Note: the PDK is modified. The flow below ran on IHP SG13G2 with a modified .lib file, in which the cells' delays, pin capacitances and power were randomly rescaled. The results are therefore not those of the original IHP SG13G2. The other PDK files (.lef, .gds, wire RC) are unchanged.

## config.mk

```make
export PLATFORM = ihp-sg13g2
export DESIGN_NAME = paralelo_serial_tx
export DESIGN_NICKNAME = d
export VERILOG_FILES = /design/src/rtl/paralelo_serial_tx.sv
export SDC_FILE = /design/constraint.sdc
export NUM_CORES = 1
export LEC_CHECK = 0
export ABC_AREA = 1
export ABC_CLOCK_PERIOD_IN_PS = 1480
export BUFFER_PORTS_ARGS = -buffer_cell sg13g2_buf_2
export CELL_PAD_IN_SITES_DETAIL_PLACEMENT = 0
export CELL_PAD_IN_SITES_GLOBAL_PLACEMENT = 1
export CORE_MARGIN = 20
export CORE_UTILIZATION = 30
export CTS_BUF_LIST = sg13g2_buf_4
export DETAILED_ROUTE_END_ITERATION = 6
export LIB_FILES = /design/modified/sg13g2_stdcell_typ_1p20V_25C.lib
export PLACE_DENSITY_LB_ADDON = 0.2
export SLEW_MARGIN = 0
export SYNTH_ARGS = -nofsm -noshare
export SYNTH_HDL_FRONTEND = slang
export SYNTH_SLANG_ARGS = --single-unit
```

## constraint.sdc

```tcl
create_clock -name clk_32f -period 1.48 [get_ports clk_32f]
set_clock_uncertainty 0.2 [all_clocks]
set_input_delay 0.148 -clock clk_32f [delete_from_list [all_inputs] [get_ports clk_32f]]
set_output_delay 0.148 -clock clk_32f [all_outputs]
set_load 0.01 [all_outputs]
```

## src/rtl/paralelo_serial_tx.sv

```systemverilog
// -----------------------------------------------------------------------------
// paralelo_serial_tx
//
// Transmit-side parallel-to-serial converter. Accepts bytes over a valid/ready
// handshake into a one-entry holding buffer and shifts them out MSB-first, one
// bit per clk_32f cycle. When nothing is pending the K28.5 comma (0xBC) is
// sent. After reset a burst of SYNC_BC commas is transmitted before the data
// path opens, so the receiver can align.
//
// Optional feature macro: PS_TX_STATS_EN
//   defined   -> output port bytes_sent[15:0] counts data bytes loaded
//                into the shifter (commas excluded), wrapping at 0xFFFF.
//   undefined -> no bytes_sent port and no counter.
// -----------------------------------------------------------------------------
module paralelo_serial_tx #(
   parameter int unsigned SYNC_BC = 4
) (
   input  logic        clk_32f,
   input  logic        reset_L,
   input  logic [7:0]  data_in,
   input  logic        valid_in,
   output logic        ready_out,
   output logic        data_out,
   output logic        active_out
`ifdef PS_TX_STATS_EN
   ,
   output logic [15:0] bytes_sent
`endif
);

   // Comma character used for alignment and as idle fill.
   localparam logic [7:0] COMMA_BYTE = 8'hBC;

   // Burst length trimmed to the width of the comma counter (range 1..15).
   localparam logic [3:0] SYNC_BC_L = SYNC_BC[3:0];

   typedef enum logic {
      ST_SYNC   = 1'b0,
      ST_ACTIVE = 1'b1
   } state_t;

   state_t       state_q;
   logic [7:0]   cur_byte_q;
   logic [2:0]   bit_cnt_q;
   logic [7:0]   hold_q;
   logic         hold_valid_q;
   logic [3:0]   bc_cnt_q;

   logic         boundary_s;
   logic         transfer_s;
   logic         serial_bit_s;
   logic [3:0]   bc_cnt_d;
   logic         sync_done_s;

   // Handshake and status derive from registers only, never from valid_in.
   assign ready_out  = (state_q == ST_ACTIVE) && !hold_valid_q;
   assign active_out = (state_q == ST_ACTIVE);

   // Decode the per-edge events: byte boundary, input transfer, bit to emit.
   always_comb begin
      boundary_s   = (bit_cnt_q == 3'd7);
      transfer_s   = valid_in && ready_out;
      serial_bit_s = cur_byte_q[3'd7 - bit_cnt_q];
      bc_cnt_d     = bc_cnt_q + 4'd1;
      // ">=" keeps a burst length of 1 meaningful: the reset comma alone
      // completes the burst at the first boundary.
      if (bc_cnt_d >= SYNC_BC_L) begin
         sync_done_s = 1'b1;
      end else begin
         sync_done_s = 1'b0;
      end
   end

   // Sync/active sequencing, bit shifter, holding buffer and registered line.
   always_ff @(posedge clk_32f or negedge reset_L) begin
      if (!reset_L) begin
         state_q      <= ST_SYNC;
         cur_byte_q   <= COMMA_BYTE;
         bit_cnt_q    <= 3'd0;
         hold_q       <= 8'h00;
         hold_valid_q <= 1'b0;
         bc_cnt_q     <= 4'd1;
         data_out     <= 1'b0;
`ifdef PS_TX_STATS_EN
         bytes_sent   <= 16'd0;
`endif
      end else begin
         data_out  <= serial_bit_s;
         bit_cnt_q <= bit_cnt_q + 3'd1;

         // A transfer only happens with the buffer empty, so it can never
         // collide with the boundary drain below; the boundary always sees
         // the pre-edge buffer and there is no bypass to the shifter.
         if (transfer_s) begin
            hold_q       <= data_in;
            hold_valid_q <= 1'b1;
         end else if (boundary_s && (state_q == ST_ACTIVE) && hold_valid_q) begin
            hold_valid_q <= 1'b0;
         end else begin
            hold_valid_q <= hold_valid_q;
         end

         if (boundary_s) begin
            case (state_q)
               ST_SYNC: begin
                  cur_byte_q <= COMMA_BYTE;
                  bc_cnt_q   <= bc_cnt_d;
                  if (sync_done_s) begin
                     state_q <= ST_ACTIVE;
                  end else begin
                     state_q <= ST_SYNC;
                  end
               end
               ST_ACTIVE: begin
                  if (hold_valid_q) begin
                     cur_byte_q <= hold_q;
`ifdef PS_TX_STATS_EN
                     bytes_sent <= bytes_sent + 16'd1;
`endif
                  end else begin
                     cur_byte_q <= COMMA_BYTE;
                  end
                  state_q <= ST_ACTIVE;
               end
               default: begin
                  state_q    <= ST_SYNC;
                  cur_byte_q <= COMMA_BYTE;
               end
            endcase
         end
      end
   end

endmodule
```

## ihp-sg13g2_excerpts/config.mk

```make
# Some lines of ihp-sg13g2/config.mk
# The design's config.mk overrides what is set with ?=.
export DONT_USE_CELLS += \
sg13g2_lgcp_1 \
sg13g2_sighold \
sg13g2_slgcp_1 \
sg13g2_dfrbp_2
export IO_PLACER_V ?= Metal2
export IO_PLACER_H ?= Metal3
export MIN_ROUTING_LAYER    ?= Metal2
export MAX_ROUTING_LAYER    ?= Metal5
```

## ihp-sg13g2_excerpts/tech.lef

```lef
# Some lines of ihp-sg13g2/lef/sg13g2_tech.lef
LAYER Metal2
  TYPE ROUTING ;
  DIRECTION VERTICAL ;
  PITCH 0.48 ;
  WIDTH 0.20 ;
END Metal2
LAYER Metal3
  TYPE ROUTING ;
  DIRECTION HORIZONTAL ;
  PITCH 0.42 ;
  WIDTH 0.20 ;
END Metal3
LAYER Metal4
  TYPE ROUTING ;
  DIRECTION VERTICAL ;
  PITCH 0.48 ;
  WIDTH 0.20 ;
END Metal4
LAYER Metal5
  TYPE ROUTING ;
  DIRECTION HORIZONTAL ;
  PITCH 0.42 ;
  WIDTH 0.20 ;
END Metal5
# Some lines of ihp-sg13g2/lef/sg13g2_stdcell.lef
SITE CoreSite
  CLASS CORE ;
  SIZE 0.48 BY 3.78 ;
END CoreSite
```

## ihp-sg13g2_excerpts/setRC.tcl

```tcl
# Some lines of ihp-sg13g2/setRC.tcl
# Resistance in kohm and capacitance in pF, per um of wire. Final timing uses extracted values instead.
set_layer_rc -layer Metal2 -resistance 2.53519E-03 -capacitance 1.69121E-04
set_layer_rc -layer Metal3 -resistance 1.54329E-03 -capacitance 1.82832E-04
set_layer_rc -layer Metal4 -resistance 6.31424E-04 -capacitance 1.66454E-04
set_layer_rc -layer Metal5 -resistance 6.84051E-04 -capacitance 8.57431E-05
set_wire_rc -signal -resistance 2.07259E-03 -capacitance 1.73072E-04
set_wire_rc -clock -resistance 2.48603E-03 -capacitance 1.44812E-04
```

## ihp-sg13g2_excerpts/modified/cells.lib

```liberty
/* modified .lib (not the original values) */
/* An excerpt, not the whole library; the values are the modified ones that the flow read. Cells:
   for some kinds of gate, the type with the most instances after synthesis of the first run. It
   also covers part of the worst setup path after synthesis of the first run. Delay tables are given
   for some arcs of that path, cut to the rows and columns near its slews and loads. Where several
   tables fit an arc's edges, the slowest sets its delay; tables that set no delay on this path are
   left out. Further tables are examples, with their first few index points only. Everything else is
   left out. */
/* /design/modified/sg13g2_stdcell_typ_1p20V_25C.lib (modified) */
library (sg13g2_stdcell_typ_1p20V_25C) {
  delay_model : table_lookup;
  capacitive_load_unit (1,pf);
  leakage_power_unit : "1pW";
  time_unit : "1ns";
  voltage_unit : "1V";
  nom_voltage : 1.2;
  power_lut_template (POWER_7x7ds1) {
    variable_1 : input_transition_time;
    variable_2 : total_output_net_capacitance;
  }
  lu_table_template (TIMING_DELAY_7x7ds1) {
    variable_1 : input_net_transition;
    variable_2 : total_output_net_capacitance;
  }
  power_lut_template (passive_POWER_7x1ds1) {
    variable_1 : input_transition_time;
  }
  cell (sg13g2_a22oi_1) {
    area : 10.8486;
    cell_leakage_power : 133.31;
    pin (Y) {
      direction : "output";
      function : "!((A1*A2)+(B1*B2))";
      timing () {
        related_pin : "A1";
        timing_sense : negative_unate;
        timing_type : combinational;
        cell_rise (TIMING_DELAY_7x7ds1) {
          index_1 ("0.0186, 0.0966");
          index_2 ("0.001, 0.0234, 0.039");
          values ( \
            "0.0508308, 0.174417, 0.259197", \
            "0.0771063, 0.205725, 0.290855" \
          );
        }
      }
      internal_power () {
        related_pin : "B2";
        rise_power (POWER_7x7ds1) {
          index_1 ("0.0186, 0.0966, 0.174");
          index_2 ("0.001, 0.0234");
          values ( \
            "0.00461983, 0.00505607", \
            "0.00414707, 0.00465238", \
            "0.00424063, 0.00461773" \
          );
        }
      }
    }
    pin (A1) {
      direction : "input";
      capacitance : 0.00316568;
    }
    pin (A2) {
      direction : "input";
      capacitance : 0.0031576;
    }
    pin (B1) {
      direction : "input";
      capacitance : 0.00309863;
    }
    pin (B2) {
      direction : "input";
      capacitance : 0.0030757;
    }
  }
  cell (sg13g2_and2_1) {
    area : 9.072;
    cell_leakage_power : 196.782;
    pin (X) {
      direction : "output";
      function : "(A*B)";
      timing () {
        related_pin : "A";
        timing_sense : positive_unate;
        timing_type : combinational;
        cell_rise (TIMING_DELAY_7x7ds1) {
          index_1 ("0.0186, 0.0966, 0.174");
          index_2 ("0.001, 0.0234");
          values ( \
            "0.078231, 0.159397", \
            "0.116215, 0.198529", \
            "0.141141, 0.22443" \
          );
        }
      }
    }
    pin (A) {
      direction : "input";
      capacitance : 0.00279682;
    }
    pin (B) {
      direction : "input";
      capacitance : 0.00278973;
    }
  }
  cell (sg13g2_buf_2) {
    area : 9.072;
    pin (X) {
      direction : "output";
      function : "A";
      timing () {
        related_pin : "A";
        timing_sense : positive_unate;
        timing_type : combinational;
        cell_rise (TIMING_DELAY_7x7ds1) {
          index_1 ("0.0186, 0.0966, 0.174");
          index_2 ("0.001, 0.0468");
          values ( \
            "0.0605538, 0.136298", \
            "0.100989, 0.177901", \
            "0.127152, 0.205663" \
          );
        }
      }
    }
    pin (A) {
      direction : "input";
      capacitance : 0.0024621;
    }
  }
  cell (sg13g2_buf_4) {
    area : 14.5152;
    cell_leakage_power : 236.148;
    pin (X) {
      direction : "output";
      function : "A";
      timing () {
        related_pin : "A";
        timing_sense : positive_unate;
        timing_type : combinational;
        cell_rise (TIMING_DELAY_7x7ds1) {
          index_1 ("0.0186, 0.0966");
          index_2 ("0.001, 0.0936, 0.156");
          values ( \
            "0.0765317, 0.15819, 0.205734", \
            "0.121567, 0.204502, 0.251799" \
          );
        }
      }
    }
    pin (A) {
      direction : "input";
      capacitance : 0.00348002;
    }
  }
  cell (sg13g2_dfrbpq_1) {
    area : 48.9888;
    cell_leakage_power : 719.828;
    pin (Q) {
      direction : "output";
      function : "IQ";
      timing () {
        related_pin : "CLK";
        timing_sense : non_unate;
        timing_type : rising_edge;
        cell_rise (TIMING_DELAY_7x7ds1) {
          index_1 ("0.0186, 0.0966");
          index_2 ("0.001, 0.0234, 0.039, 0.0648");
          values ( \
            "0.140681, 0.1994, 0.238385, 0.303068", \
            "0.174495, 0.233732, 0.272821, 0.337181" \
          );
        }
      }
    }
    pin (CLK) {
      direction : "input";
      capacitance : 0.00252041;
      internal_power () {
        rise_power (passive_POWER_7x1ds1) {
          index_1 ("0.0186, 0.0966");
          values ( \
            "0.0149132, 0.0143917" \
          );
        }
      }
    }
    pin (D) {
      direction : "input";
      capacitance : 0.00129185;
    }
    pin (RESET_B) {
      direction : "input";
      capacitance : 0.00462886;
    }
    ff (IQ,IQN) {
      clear : "RESET_B'";
      clocked_on : "CLK";
      next_state : "D";
    }
  }
  cell (sg13g2_inv_1) {
    area : 5.4432;
    cell_leakage_power : 48.5125;
    pin (Y) {
      direction : "output";
      function : "!(A)";
      timing () {
        related_pin : "A";
        timing_sense : negative_unate;
        timing_type : combinational;
        cell_fall (TIMING_DELAY_7x7ds1) {
          index_1 ("0.0186, 0.0966, 0.174");
          index_2 ("0.001, 0.0234, 0.039");
          values ( \
            "0.0300245, 0.108944, 0.160978", \
            "0.0599231, 0.177953, 0.234778", \
            "0.0761143, 0.229361, 0.29622" \
          );
        }
      }
      internal_power () {
        related_pin : "A";
        rise_power (POWER_7x7ds1) {
          index_1 ("0.0186, 0.0966");
          index_2 ("0.001, 0.0234, 0.039");
          values ( \
            "0.0021409, 0.00275307, 0.00274465", \
            "0.00214027, 0.0024123, 0.00252039" \
          );
        }
      }
    }
    pin (A) {
      direction : "input";
      capacitance : 0.00260938;
    }
  }
  cell (sg13g2_mux2_1) {
    area : 18.144;
    cell_leakage_power : 288.217;
    pin (X) {
      direction : "output";
      function : "(!S*A0)+(S*A1)";
      timing () {
        related_pin : "S";
        timing_sense : negative_unate;
        timing_type : combinational;
        when : "(A0 * !A1)";
        cell_fall (TIMING_DELAY_7x7ds1) {
          index_1 ("0.0186, 0.0966");
          index_2 ("0.001, 0.0234");
          values ( \
            "0.173259, 0.255855", \
            "0.21499, 0.297496" \
          );
        }
      }
    }
    pin (A0) {
      direction : "input";
      capacitance : 0.00316983;
    }
    pin (A1) {
      direction : "input";
      capacitance : 0.00328846;
    }
    pin (S) {
      direction : "input";
      capacitance : 0.00575735;
    }
  }
  cell (sg13g2_nand2_1) {
    area : 7.2576;
    cell_leakage_power : 117.806;
    pin (Y) {
      direction : "output";
      function : "!(A*B)";
      timing () {
        related_pin : "A";
        timing_sense : negative_unate;
        timing_type : combinational;
        cell_rise (TIMING_DELAY_7x7ds1) {
          index_1 ("0.0186, 0.0966, 0.174");
          index_2 ("0.001, 0.0234");
          values ( \
            "0.0343042, 0.131159", \
            "0.0659955, 0.195565", \
            "0.0818107, 0.246595" \
          );
        }
      }
    }
    pin (A) {
      direction : "input";
      capacitance : 0.00337654;
    }
    pin (B) {
      direction : "input";
      capacitance : 0.0034844;
    }
  }
  cell (sg13g2_nor2_1) {
    area : 7.2576;
    cell_leakage_power : 108.63;
    pin (Y) {
      direction : "output";
      function : "!(A+B)";
      timing () {
        related_pin : "B";
        timing_sense : negative_unate;
        timing_type : combinational;
        cell_rise (TIMING_DELAY_7x7ds1) {
          index_1 ("0.0186, 0.0966, 0.174");
          index_2 ("0.001, 0.0234, 0.039");
          values ( \
            "0.0396969, 0.18803, 0.288934", \
            "0.0653165, 0.227571, 0.328587", \
            "0.0791551, 0.264823, 0.36728" \
          );
        }
      }
    }
    pin (A) {
      direction : "input";
      capacitance : 0.00419614;
    }
    pin (B) {
      direction : "input";
      capacitance : 0.0040283;
    }
  }
  cell (sg13g2_o21ai_1) {
    area : 9.072;
    cell_leakage_power : 115.242;
    pin (Y) {
      direction : "output";
      function : "!((A1+A2)*B1)";
      timing () {
        related_pin : "A1";
        timing_sense : negative_unate;
        timing_type : combinational;
        cell_rise (TIMING_DELAY_7x7ds1) {
          index_1 ("0.0186, 0.0966");
          index_2 ("0.001, 0.0234");
          values ( \
            "0.0989254, 0.330968", \
            "0.141115, 0.378927" \
          );
        }
      }
    }
    pin (A1) {
      direction : "input";
      capacitance : 0.003911;
    }
    pin (A2) {
      direction : "input";
      capacitance : 0.0038751;
    }
    pin (B1) {
      direction : "input";
      capacitance : 0.00372317;
    }
  }
  cell (sg13g2_xnor2_1) {
    area : 14.5152;
    cell_leakage_power : 208.401;
    pin (Y) {
      direction : "output";
      function : "!(A^B)";
      timing () {
        related_pin : "A";
        timing_sense : non_unate;
        timing_type : combinational;
        cell_rise (TIMING_DELAY_7x7ds1) {
          index_1 ("0.0186, 0.0966");
          index_2 ("0.001, 0.0234");
          values ( \
            "0.0484125, 0.165909", \
            "0.0729246, 0.194539" \
          );
        }
      }
    }
    pin (A) {
      direction : "input";
      capacitance : 0.00584666;
    }
    pin (B) {
      direction : "input";
      capacitance : 0.00529184;
    }
  }
}
```

(results with the modified .lib)
# --- The excerpt's cells in the synthesized netlist of the first run ---
synth_cell_usage:
  columns: ["cell", "n", "total_area_um2"]
  rows:
  - ["dfrbpq_1", 26, 1273.7]
  - ["inv_1", 22, 119.8]
  - ["a22oi_1", 9, 97.6]
  - ["nand2_1", 8, 58.1]
  - ["o21ai_1", 6, 54.4]
  - ["xnor2_1", 5, 72.6]
  - ["nor2_1", 5, 36.3]
  - ["mux2_1", 3, 54.4]
  - ["buf_4", 2, 29.0]
  - ["and2_1", 1, 9.1]
  - ["buf_2", 1, 9.1]
  - ["other types (10)", 22, 234.1]
  - ["total", 110, 2048.1]

# --- Cell delays on the worst setup path before layout of the first run ---
# Ideal clock, no wire load.
synth_launch:
  path_kind: "register -> register"
  launch_clk_at_ns: 0.0000
synth_arcs:
  columns: ["cell", "arc", "edge_in_out", "input_transition_ns", "load_cap_pF", "cell_delay_ns"]
  rows:
  - ["dfrbpq_1", "CLK->Q", "rise->rise", 0.0000, 0.0242, 0.1933]
  - ["inv_1", "A->Y", "rise->fall", 0.0958, 0.0070, 0.0912]
  - ["nor2_1", "B->Y", "fall->rise", 0.0635, 0.0128, 0.1368]
  - ["and2_1", "A->X", "rise->rise", 0.1426, 0.0025, 0.1366]
  - ["buf_2", "A->X", "rise->rise", 0.0341, 0.0173, 0.0957]
  - ["buf_4", "A->X", "rise->rise", 0.0510, 0.0493, 0.1381]
  - ["mux2_1", "S->X", "rise->fall", 0.0710, 0.0013, 0.2024]
synth_capture:
  arrival_time_ns: 0.9940
  t_required_ns: 1.1682
  path_slack_ns: 0.1742

(results with the modified .lib)
==> metrics.md, run 1 <==
| Metric | Value |
|---|---|
| Area grow syn2layout | 19.2% |
| Maximum capacitance violations | 0 |
| Worst-Skew Late Latency | 210 ps |
| Max_slew headroom | 0.903 |
| Mapped Avg Cell Area | 18.6 um^2 |
| Peak supply drop | 6.39 mV |
| CTS root buf | buf_4 |
| Leak | 328 nW |
| Clock buffer count from CTS | 5 |
| CP Launch Type | register |
| Initial Util | 0.314 |
| Port Buffers | 13 |
| Yosys warns | 1 |
| Worst slew pin tran | 244 ps |
| Final ANT Viol Nets | 0 |
| Pre-Repair DR Iteration Count | 4 |
| Main synth FF type | dfrbpq_1 |
| Placed Cells | 129 |
| RSZ-0062 raised after global routing | no |
| Post_cts resized | 0 |
| Syn Std Cell Area | 0.00205 mm^2 |
| Vias in the first global route | 814 |
| Fin nets | 156 |
| Simple-gate share of the synthesized area | 0.105 |
| Kind of end point of the critical path | register |
| CTS tree | built |
| Share of cells above drive strength 1 | 0.200 |
| Crit share post-route | 0.905 |
| DIE HEIGHT | 123 um |
| Core area | 0.00652 mm^2 |
| Core Util, Final | 0.375 |
| Vias post-DR | 754 |
| Fmax | 746 MHz |
| Final Routed Wirelength | 2.95 mm |
| Worst EP arrival | 1240 ps |
| Largest family of logic cells by synthesized area | simple AND/OR/NAND/NOR gates |
| # IOs | 14 |
| Max-fanout violation count | 0 |
| Worst Setup Slack, final | 140 ps |
| Worst hold path class | reg -> reg |
| Well tap count | 0 |
| Tmin final | 1340 ps |
| Fillers | 408 |
| Die Width | 123 um |
| Power Total | 2.40 mW |
| Hold slack final | 107 ps |
| Net count after synthesis | 121 |
| Routed length per instance | 20.3 um |
| Xor/xnor share of the synthesized area | 0.0425 |
| Area after DPL | 0.00221 mm^2 |
| CP Class | reg -> reg |
| Seq cells post-synth | 26 |
| # diodes | 0 |
| Compound-cell area share of the yosys netlist | 0.105 |
| Setup TNS | 0 ps |
| Setup-failing EPs final | 0 |
| Largest net degree at the start of global routing | 9 |
| Post-synthesis mux area share | 0.0266 |
| Vias per std cell | 5.20 |
| GRT Overall Usage | 0.0294 |
| Initial antenna violation count | 0 |
| Sequential area share after synthesis | 0.622 |
| Total die area | 0.0150 mm^2 |
| Final Max Tran Viols | 0 |
| Detailed Route Iter0 Violations | 19 |
| Place WS | 152 ps |
| Clock-pin slew on the worst setup and hold paths | 50 ps |
| Clock buffer depth | 2 |
| H-tree depth | 2 |
| DP Wirelength | 2.27 mm |
| Final Wtd Congestion | 0.482 |
| First-pass GRT wire length | 4.87 mm |
| Maximum fanout along the worst path | 8 |
| CTS Sinks | 26 |
| Synth cell types | 21 |
| GR Overflow Total | 0 |
| Hold Vio Cnt, Final | 0 |
| Pwr dens | 981 mW/mm^2 |
| Count of non-filler cells in the finished layout | 145 |
| # rows | 21 |
| Cell count after synthesis | 110 |
| Design area | 0.00244 mm^2 |
| DRC | 0 |
| WP data required | 1380 ps |
| Status | finished, final reports clean |
-- kinds of logic after synthesis --
kind of cell | after synthesis
simple gates | 25
buf+inv | 28
compound gates | 22
flops | 26
xor+xnor | 6
mux | 3
-- per-layer routing --
layer   track usage  routed length, um
Metal5            0                  0
Metal4            0                  4
Metal3       0.0498               1370
Metal2       0.0701               1570
-- final timing paths --
check	startpoint	to	slack, ps	cells after the start
hold / removal	hold_q[6]$_DFFE_PN0P_	cur_byte_q[6]$_DFFE_PN0P_	110	2
setup reg to reg	bit_cnt_q[0]$_DFF_PN0_	cur_byte_q[3]$_DFFE_PN1P_	140	7
min in group asynchronous	reset_L	hold_q[6]$_DFFE_PN0P_	350	2
setup / recovery	bit_cnt_q[0]$_DFF_PN0_	cur_byte_q[3]$_DFFE_PN1P_	140	7
hold reg to reg	hold_q[6]$_DFFE_PN0P_	cur_byte_q[6]$_DFFE_PN0P_	110	2
max in group asynchronous	reset_L	active_out$_DFFE_PN0P_	420	3
-- power breakdown --
| group | total, mW | internal, mW | switching, mW |
|---|---|---|---|
| Clock | 0.322 | 0.184 | 0.138 |
| Sequential | 1.74 | 1.67 | 0.0700 |
| Combinational | 0.334 | 0.211 | 0.123 |
-- cell usage in the layout, fill, tap and decap left out --
cell type       n
dfrbpq_1       26
inv_1          24
buf_2          14
a22oi_1         9
dlygate4sd3_1   9
nand2_1         8
a21oi_1         7
buf_1           7
o21ai_1         6
nor2_1          5
xnor2_1         5
buf_4           5
nor2_2          4
nor3_1          3
mux2_1          3
inv_8           2
xor2_1          1
nand3_1         1
and2_1          1
nand2_2         1
nor2b_1         1
nor2b_2         1
inv_2           1
buf_8           1
-- timing repair --
action / in CTS / in global routing
hold buffers: 9 / 0
setup buffers: 0 / 0
endpoints found under the hold margin: 12 / 0
-- registers in the layout, summed over array words and instances, names as in the netlist --
signal        flops
cur_byte_q        8
data_out          1
bc_cnt_q          4
hold_valid_q      1
bit_cnt_q         3
active_out        1
hold_q            8
-- synth_stat cells (2+ instances only) --
cell       n  area, um^2
buf_4      2        29.0
o21ai_1    6        54.4
nor2_2     4        43.5
dfrbpq_1  26        1270
inv_8      2        36.3
a21oi_1    7        63.5
nand2_1    8        58.1
mux2_1     3        54.4
nor3_1     3        27.2
xnor2_1    5        72.6
inv_1     22         120
nor2_1     5        36.3
a22oi_1    9        97.6
-- final cells by class --
class                   instances  area [um^2]  area share
repair buffers                 31          348       0.143
inverters                      25          163      0.0669
clock buffers                   5         72.6      0.0297
flip-flops and latches         26         1270       0.522
multi-input cells              56          573       0.235
clock inverters                 2         10.9     0.00446
-- worst max-delay path, stage by stage (launching register included) --
cell and delay [ps]:
dfrbpq_1 250, inv_8 80, nor2_2 130, nand2_2 180, nor2_2 110, buf_2 170, a22oi_1 70, inv_1 60
Note: power is estimated with default switching activity, not from simulation.
==> run 2, diff against run 1 <==
CORE_MARGIN = not set   (was 20)
(results with the modified .lib)
==> metrics.md, run 2 (same netlist as run 1, synthesis figures left out) <==
| Metric | Value |
|---|---|
| Peak supply drop | 6.61 mV (+3.4%) |
| WP data required | 1380 ps (about the same) |
| RSZ-0062 raised after global routing | no |
| CP Launch Type | register |
| CTS Sinks | 26 (unchanged) |
| First-pass GRT wire length | 4.94 mm (+1.3%) |
| Status | finished, final reports clean |
| Tmin final | 1330 ps (-13.1 ps) |
| Placed Cells | 130 (+0.78%) |
| GRT Overall Usage | 0.0328 (+0.00343) |
| H-tree depth | 2 (unchanged) |
| # diodes | 0 (unchanged) |
| DP Wirelength | 2.24 mm (-1.6%) |
| Vias in the first global route | 842 (+3.4%) |
| Hold Vio Cnt, Final | 0 (unchanged) |
| Leak | 327 nW (-0.42%) |
| DIE HEIGHT | 118 um (-4.1%) |
| CTS root buf | buf_4 |
| Clock-pin slew on the worst setup and hold paths | 50 ps (about the same) |
| GRT Max-Usage Layer | Metal2 |
| Metal4 usage | 0 (unchanged) |
| Most used cell, CP | nor2_2 |
| Die Width | 118 um (-4.1%) |
| Vias post-DR | 745 (-1.2%) |
| Global Route Metal2 Usage | 0.0823 (+0.0122) |
| CTS tree | built |
| Biggest regs | cur_byte_q (8), hold_q (8), bc_cnt_q (4) |
| Slowest CP cell | dfrbpq_1 |
| Pwr dens | 978 mW/mm^2 (-0.35%) |
| Kind of end point of the critical path | register |
| Worst slew pin tran | 230 ps (-14.7 ps) |
| Final ANT Viol Nets | 0 (unchanged) |
| Setup TNS | 0 ps (unchanged) |
| Total die area | 0.0138 mm^2 (-8.0%) |
| Core area | 0.00652 mm^2 (unchanged) |
| Storage element area | 0.00127 mm^2 (unchanged) |
| Fin nets | 157 (+0.64%) |
| # IOs | 14 (unchanged) |
| CP Class | reg -> reg |
| Detailed Route Iter0 Violations | 9 (-10) |
| Cell Chain, Critical Path | inv_8 -> nor2_2 -> nand2_2 -> nor2_2 -> buf_2 -> a22oi_1 -> inv_1 |
| Multi-input logic area | 573 um^2 (unchanged) |
| Maximum capacitance violations | 0 (unchanged) |
| Clock buffer depth | 2 (unchanged) |
| Count of non-filler cells in the finished layout | 146 (+0.69%) |
| Vias per std cell | 5.10 (-1.9%) |
| Worst path max stage delay | 260 ps (about the same) |
| Share of cells above drive strength 1 | 0.199 (-0.00137) |
| Setup-failing EPs final | 0 (unchanged) |
| Crit share post-route | 0.896 (-0.00884) |
| Worst hold path class | reg -> reg |
| Final Routed Wirelength | 2.82 mm (-4.4%) |
| GR Overflow Total | 0 (unchanged) |
| Max_slew headroom | 0.908 (+0.00586) |
| Fmax | 754 MHz (+0.99%) |
| Commonest non-fill, non-tap cells in the layout | dfrbpq_1, inv_1, buf_2 |
| Area grow syn2layout | 19.6% |
| Pre-Repair DR Iteration Count | 3 (-1) |
| DRC | 0 (unchanged) |
| Routed length per instance | 19.3 um (-5.0%) |
| # rows | 21 (unchanged) |
| Largest net degree at the start of global routing | 9 (unchanged) |
| Worst-Skew Late Latency | 210 ps (about the same) |
| Worst EP arrival | 1230 ps (about the same) |
| Initial antenna violation count | 0 (unchanged) |
| Clock buffer count from CTS | 5 (unchanged) |
| Maximum fanout along the worst path | 8 (unchanged) |
| Fillers | 418 (+2.5%) |
| Max-fanout violation count | 0 (unchanged) |
| Well tap count | 0 (unchanged) |
| Final Wtd Congestion | 0.456 (-5.4%) |
| Initial Util | 0.314 (unchanged) |
| Port Buffers | 13 (unchanged) |
| GR Util Metal3 | 0.0526 (+0.00285) |
| Core Util, Final | 0.376 (+0.00111) |
| Final Max Tran Viols | 0 (unchanged) |
| Most common cell after layout, fill and taps aside | dfrbpq_1 |
==> run 2: changes by cell type in the layout (fill, tap and decap cells not counted), sizes merged <==
cell / delta
buf: +1
==> run 2: worst paths after layout <==
check                                        from                        end  slack, ps  cells after the start
max in group asynchronous                 reset_L     bit_cnt_q[0]$_DFF_PN0_        440                      3
min reg2reg                 hold_q[0]$_DFFE_PN0P_  cur_byte_q[0]$_DFFE_PN0P_        110                      2
max reg2reg                bit_cnt_q[0]$_DFF_PN0_  cur_byte_q[4]$_DFFE_PN1P_        150                      7
max                        bit_cnt_q[0]$_DFF_PN0_  cur_byte_q[4]$_DFFE_PN1P_        150                      7
min                         hold_q[0]$_DFFE_PN0P_  cur_byte_q[0]$_DFFE_PN0P_        110                      2
min in group asynchronous                 reset_L     active_out$_DFFE_PN0P_        340                      2
==> run 2: layout make-up <==
| cell class | count | share of cell area |
|---|---|---|
| Inverter | 25 | 0.0667 |
| Clock buffer | 5 | 0.0296 |
| Clock inverter | 2 | 0.00444 |
| Multi-Input combinational cell | 56 | 0.234 |
| Timing Repair Buffer | 32 | 0.145 |
| Sequential cell | 26 | 0.520 |
==> run 2: metrics by stage <==
stage               instance area, um^2  hold slack [ps]  worst slack [ps]  power, mW
finish                             2450              108               153       2.39
global route                       2450              130              30.4       2.50
CTS                                2450              111              86.1       2.42
detailed placement                 2220             98.4              99.3       2.08
global placement                   2220             91.7               140       2.08
floorplan                          2050             35.3               174       1.97
==> run 2: what timing repair did <==
action,4_1_cts,5_1_grt
resized for setup,0,1
hold buffers,9,0
endpoints found under the setup margin,0,8
setup buffers,0,0
hold endpoints to repair,11,0
==> run 2: report_power, final <==
part | switching [mW] | internal, mW | total, mW
sequential | 0.0697 | 1.67 | 1.74
clock | 0.136 | 0.184 | 0.320
combinational | 0.121 | 0.213 | 0.335
total | 0.327 | 2.07 | 2.39
==> run 2: layer usage <==
layer / share of wire / routed length (um)
Metal2: 0.55 / 1550
Metal3: 0.45 / 1270
Metal4: 0 / 0
Metal5: 0 / 0
==> run 2: worst max-delay path: cells and delay by family (launching register included) <==
family / cells / cell delay (ps)
simple gates: 3 / 410
compound gates: 1 / 60
flops: 1 / 260
buf+inv: 3 / 280
==> run 3, diff against run 2 <==
ABC_CLOCK_PERIOD_IN_PS = 1250   (was 1480)
CORE_UTILIZATION = 35   (was 30)
clock period = 1.25 ns   (was 1.48 ns; I/O delays follow)
(results with the modified .lib)
==> metrics.md, run 3 (same netlist as run 1, synthesis figures left out) <==
| Metric | Value |
|---|---|
| Status | finished, final reports clean |
| Metal4 usage | 0 (unchanged) |
| Final Max Tran Viols | 0 (unchanged) |
| Leak | 238 nW (-27%) |
| Clock buffer depth | 2 (unchanged) |
| Routed length per instance | 18.7 um (-3.2%) |
| Vias in the first global route | 824 (-2.1%) |
| Detailed Route Iter0 Violations | 30 (+21) |
| DP Wirelength | 2.10 mm (-6.1%) |
| Max-fanout violation count | 0 (unchanged) |
| Commonest non-fill, non-tap cells in the layout | dfrbpq_1, inv_1, buf_2 |
| Placed Cells | 132 (+1.5%) |
| Maximum fanout along the worst path | 6 (-2) |
| Worst EP arrival | 1090 ps (-140 ps) |
| Area grow syn2layout | 22.6% |
| Final Routed Wirelength | 2.84 mm (+0.78%) |
| Core area | 0.00545 mm^2 (-16%) |
| GR Overflow Total | 0 (unchanged) |
| Vias per std cell | 4.98 (-2.4%) |
| Power Total | 2.82 mW (+18%) |
| Worst slew pin tran | 245 ps (+14.9 ps) |
| Worst path max stage delay | 210 ps (-50 ps) |
| Count of non-filler cells in the finished layout | 152 (+4.1%) |
| Area after DPL | 0.00223 mm^2 (+0.57%) |
| Setup-failing EPs final | 0 (unchanged) |
| GR Util Metal3 | 0.0582 (+0.00556) |
| Initial antenna violation count | 0 (unchanged) |
| WP data required | 1160 ps (-220 ps) |
| Fin nets | 163 (+3.8%) |
| Most common cell after layout, fill and taps aside | dfrbpq_1 |
| Tmin final | 1180 ps (-150 ps) |
| Pre-Repair DR Iteration Count | 4 (+1) |
| CTS root buf | buf_4 |
| H-tree depth | 2 (unchanged) |
| Share of cells above drive strength 1 | 0.243 (+0.0448) |
| GRT Max-Usage Layer | Metal2 |
| Fmax | 850 MHz (+13%) |
| # diodes | 0 (unchanged) |
| Design area | 0.00251 mm^2 (+2.5%) |
| Clock buffer count from CTS | 5 (unchanged) |
| # IOs | 14 (unchanged) |
| First-pass GRT wire length | 4.56 mm (-7.6%) |
| Initial Util | 0.376 (+0.0617) |
| Pwr dens | 1120 mW/mm^2 (+15%) |
| Vias post-DR | 757 (+1.6%) |
| Biggest regs | cur_byte_q (8), hold_q (8), bc_cnt_q (4) |
| Slowest CP cell | dfrbpq_2 |
| DIE HEIGHT | 112 um (-5.2%) |
| CTS tree | built |
| Hold Vio Cnt, Final | 0 (unchanged) |
| DRC | 0 (unchanged) |
| Core Util, Final | 0.461 (+0.0851) |
| Largest net degree at the start of global routing | 9 (unchanged) |
| Final ANT Viol Nets | 0 (unchanged) |
| Worst-Skew Late Latency | 210 ps (about the same) |
| Setup TNS | 0 ps (unchanged) |
| CP delay by family, top | simple AND/OR/NAND/NOR gates |
| CP Class | reg -> reg |
| Total die area | 0.0124 mm^2 (-10%) |
| GRT Overall Usage | 0.0342 (+0.00138) |
| Worst Setup Slack, final | 73.7 ps (-79.6 ps) |
| Final Wtd Congestion | 0.469 (+2.8%) |
| Place WS | 44.0 ps (-55.4 ps) |
| RSZ-0062 raised after global routing | yes |
| Worst hold path class | in -> reg |
| Cell Chain, Critical Path | inv_8 -> nor2_2 -> nand2_2 -> nor2_2 -> buf_2 -> nor2b_2 -> nor2_2 -> inv_2 |
| CP Launch Type | register |
| Crit path buf inv count | 3 (unchanged) |
| Maximum capacitance violations | 0 (unchanged) |
| Hold slack final | 59.6 ps (-48.9 ps) |
| Well tap count | 0 (unchanged) |
| Clock-pin slew on the worst setup and hold paths | 50 ps (about the same) |
| Peak supply drop | 6.36 mV (-3.8%) |
| Port Buffers | 13 (unchanged) |
| Crit share post-route | 0.941 (+0.0446) |
| Die Width | 112 um (-5.2%) |
| Most used cell, CP | nor2_2 |
| # rows | 19 (-9.5%) |
| Kind of end point of the critical path | register |
| Max_slew headroom | 0.902 (-0.00593) |
| CTS Sinks | 26 (unchanged) |
| Global Route Metal2 Usage | 0.0812 (-0.00109) |
## run 3: cell count changes in the layout (fill, tap and decap cells not counted)
cell / before / now
buf_1: 8 / 11
nor2_2: 4 / 5
nand2_2: 1 / 2
inv_2: 1 / 2
nand2_1: 8 / 7
dfrbpq_2: 0 / 2
dfrbpq_1: 26 / 24
inv_1: 24 / 23
nor2_1: 5 / 4
buf_2: 14 / 17
## run 3: final cells by class
cell class                      instances  area [um^2]
Fill cell                             335         2940
Sequential cell                        26         1280
Multi-Input combinational cell         56          581
Timing Repair Buffer                   38          405
Inverter                               25          165
Clock buffer                            5         72.6
Clock inverter                          2         10.9
## run 3: routing by layer
metal | share of wire | routed length [um] | up-vias
Metal5 | 0 | 0 | -
Metal4 | 0.0042 | 12 | 0
Metal3 | 0.46 | 1300 | 2
Metal2 | 0.54 | 1520 | 304
Metal1 | - | - | 451
## run 3: timing repair
item | CTS | global route
hold endpoints to repair | 11 | 0
resized for setup | 0 | 5
setup buffers | 0 | 4
endpoints found under the setup margin | 0 | 12
hold buffers | 9 | 0
## run 3: worst paths after layout
path	cells after the start	end	slack [ps]	startpoint
worst max-delay path	8	hold_valid_q$_DFFE_PN0P_	70	bit_cnt_q[0]$_DFF_PN0_
worst min-delay path	4	hold_valid_q$_DFFE_PN0P_	60	valid_in
worst max register to register	8	hold_valid_q$_DFFE_PN0P_	70	bit_cnt_q[0]$_DFF_PN0_
worst min register to register	1	bit_cnt_q[0]$_DFF_PN0_	100	bit_cnt_q[0]$_DFF_PN0_
max in group asynchronous	3	bit_cnt_q[1]$_DFF_PN0_	210	reset_L
min in group asynchronous	2	hold_q[7]$_DFFE_PN0P_	330	reset_L
## run 3: worst register-to-register path, stage delays in order (launching register included)
cell      delay, ps
dfrbpq_2        210
inv_8            60
nor2_2           90
nand2_2         160
nor2_2          120
buf_2           110
nor2b_2          40
nor2_2           60
inv_2            40
## run 3: power breakdown
group | total (mW) | internal [mW] | switching (mW)
clock network | 0.386 | 0.218 | 0.168
logic | 0.375 | 0.236 | 0.139
registers | 2.06 | 1.98 | 0.0799
total | 2.82 | 2.43 | 0.387
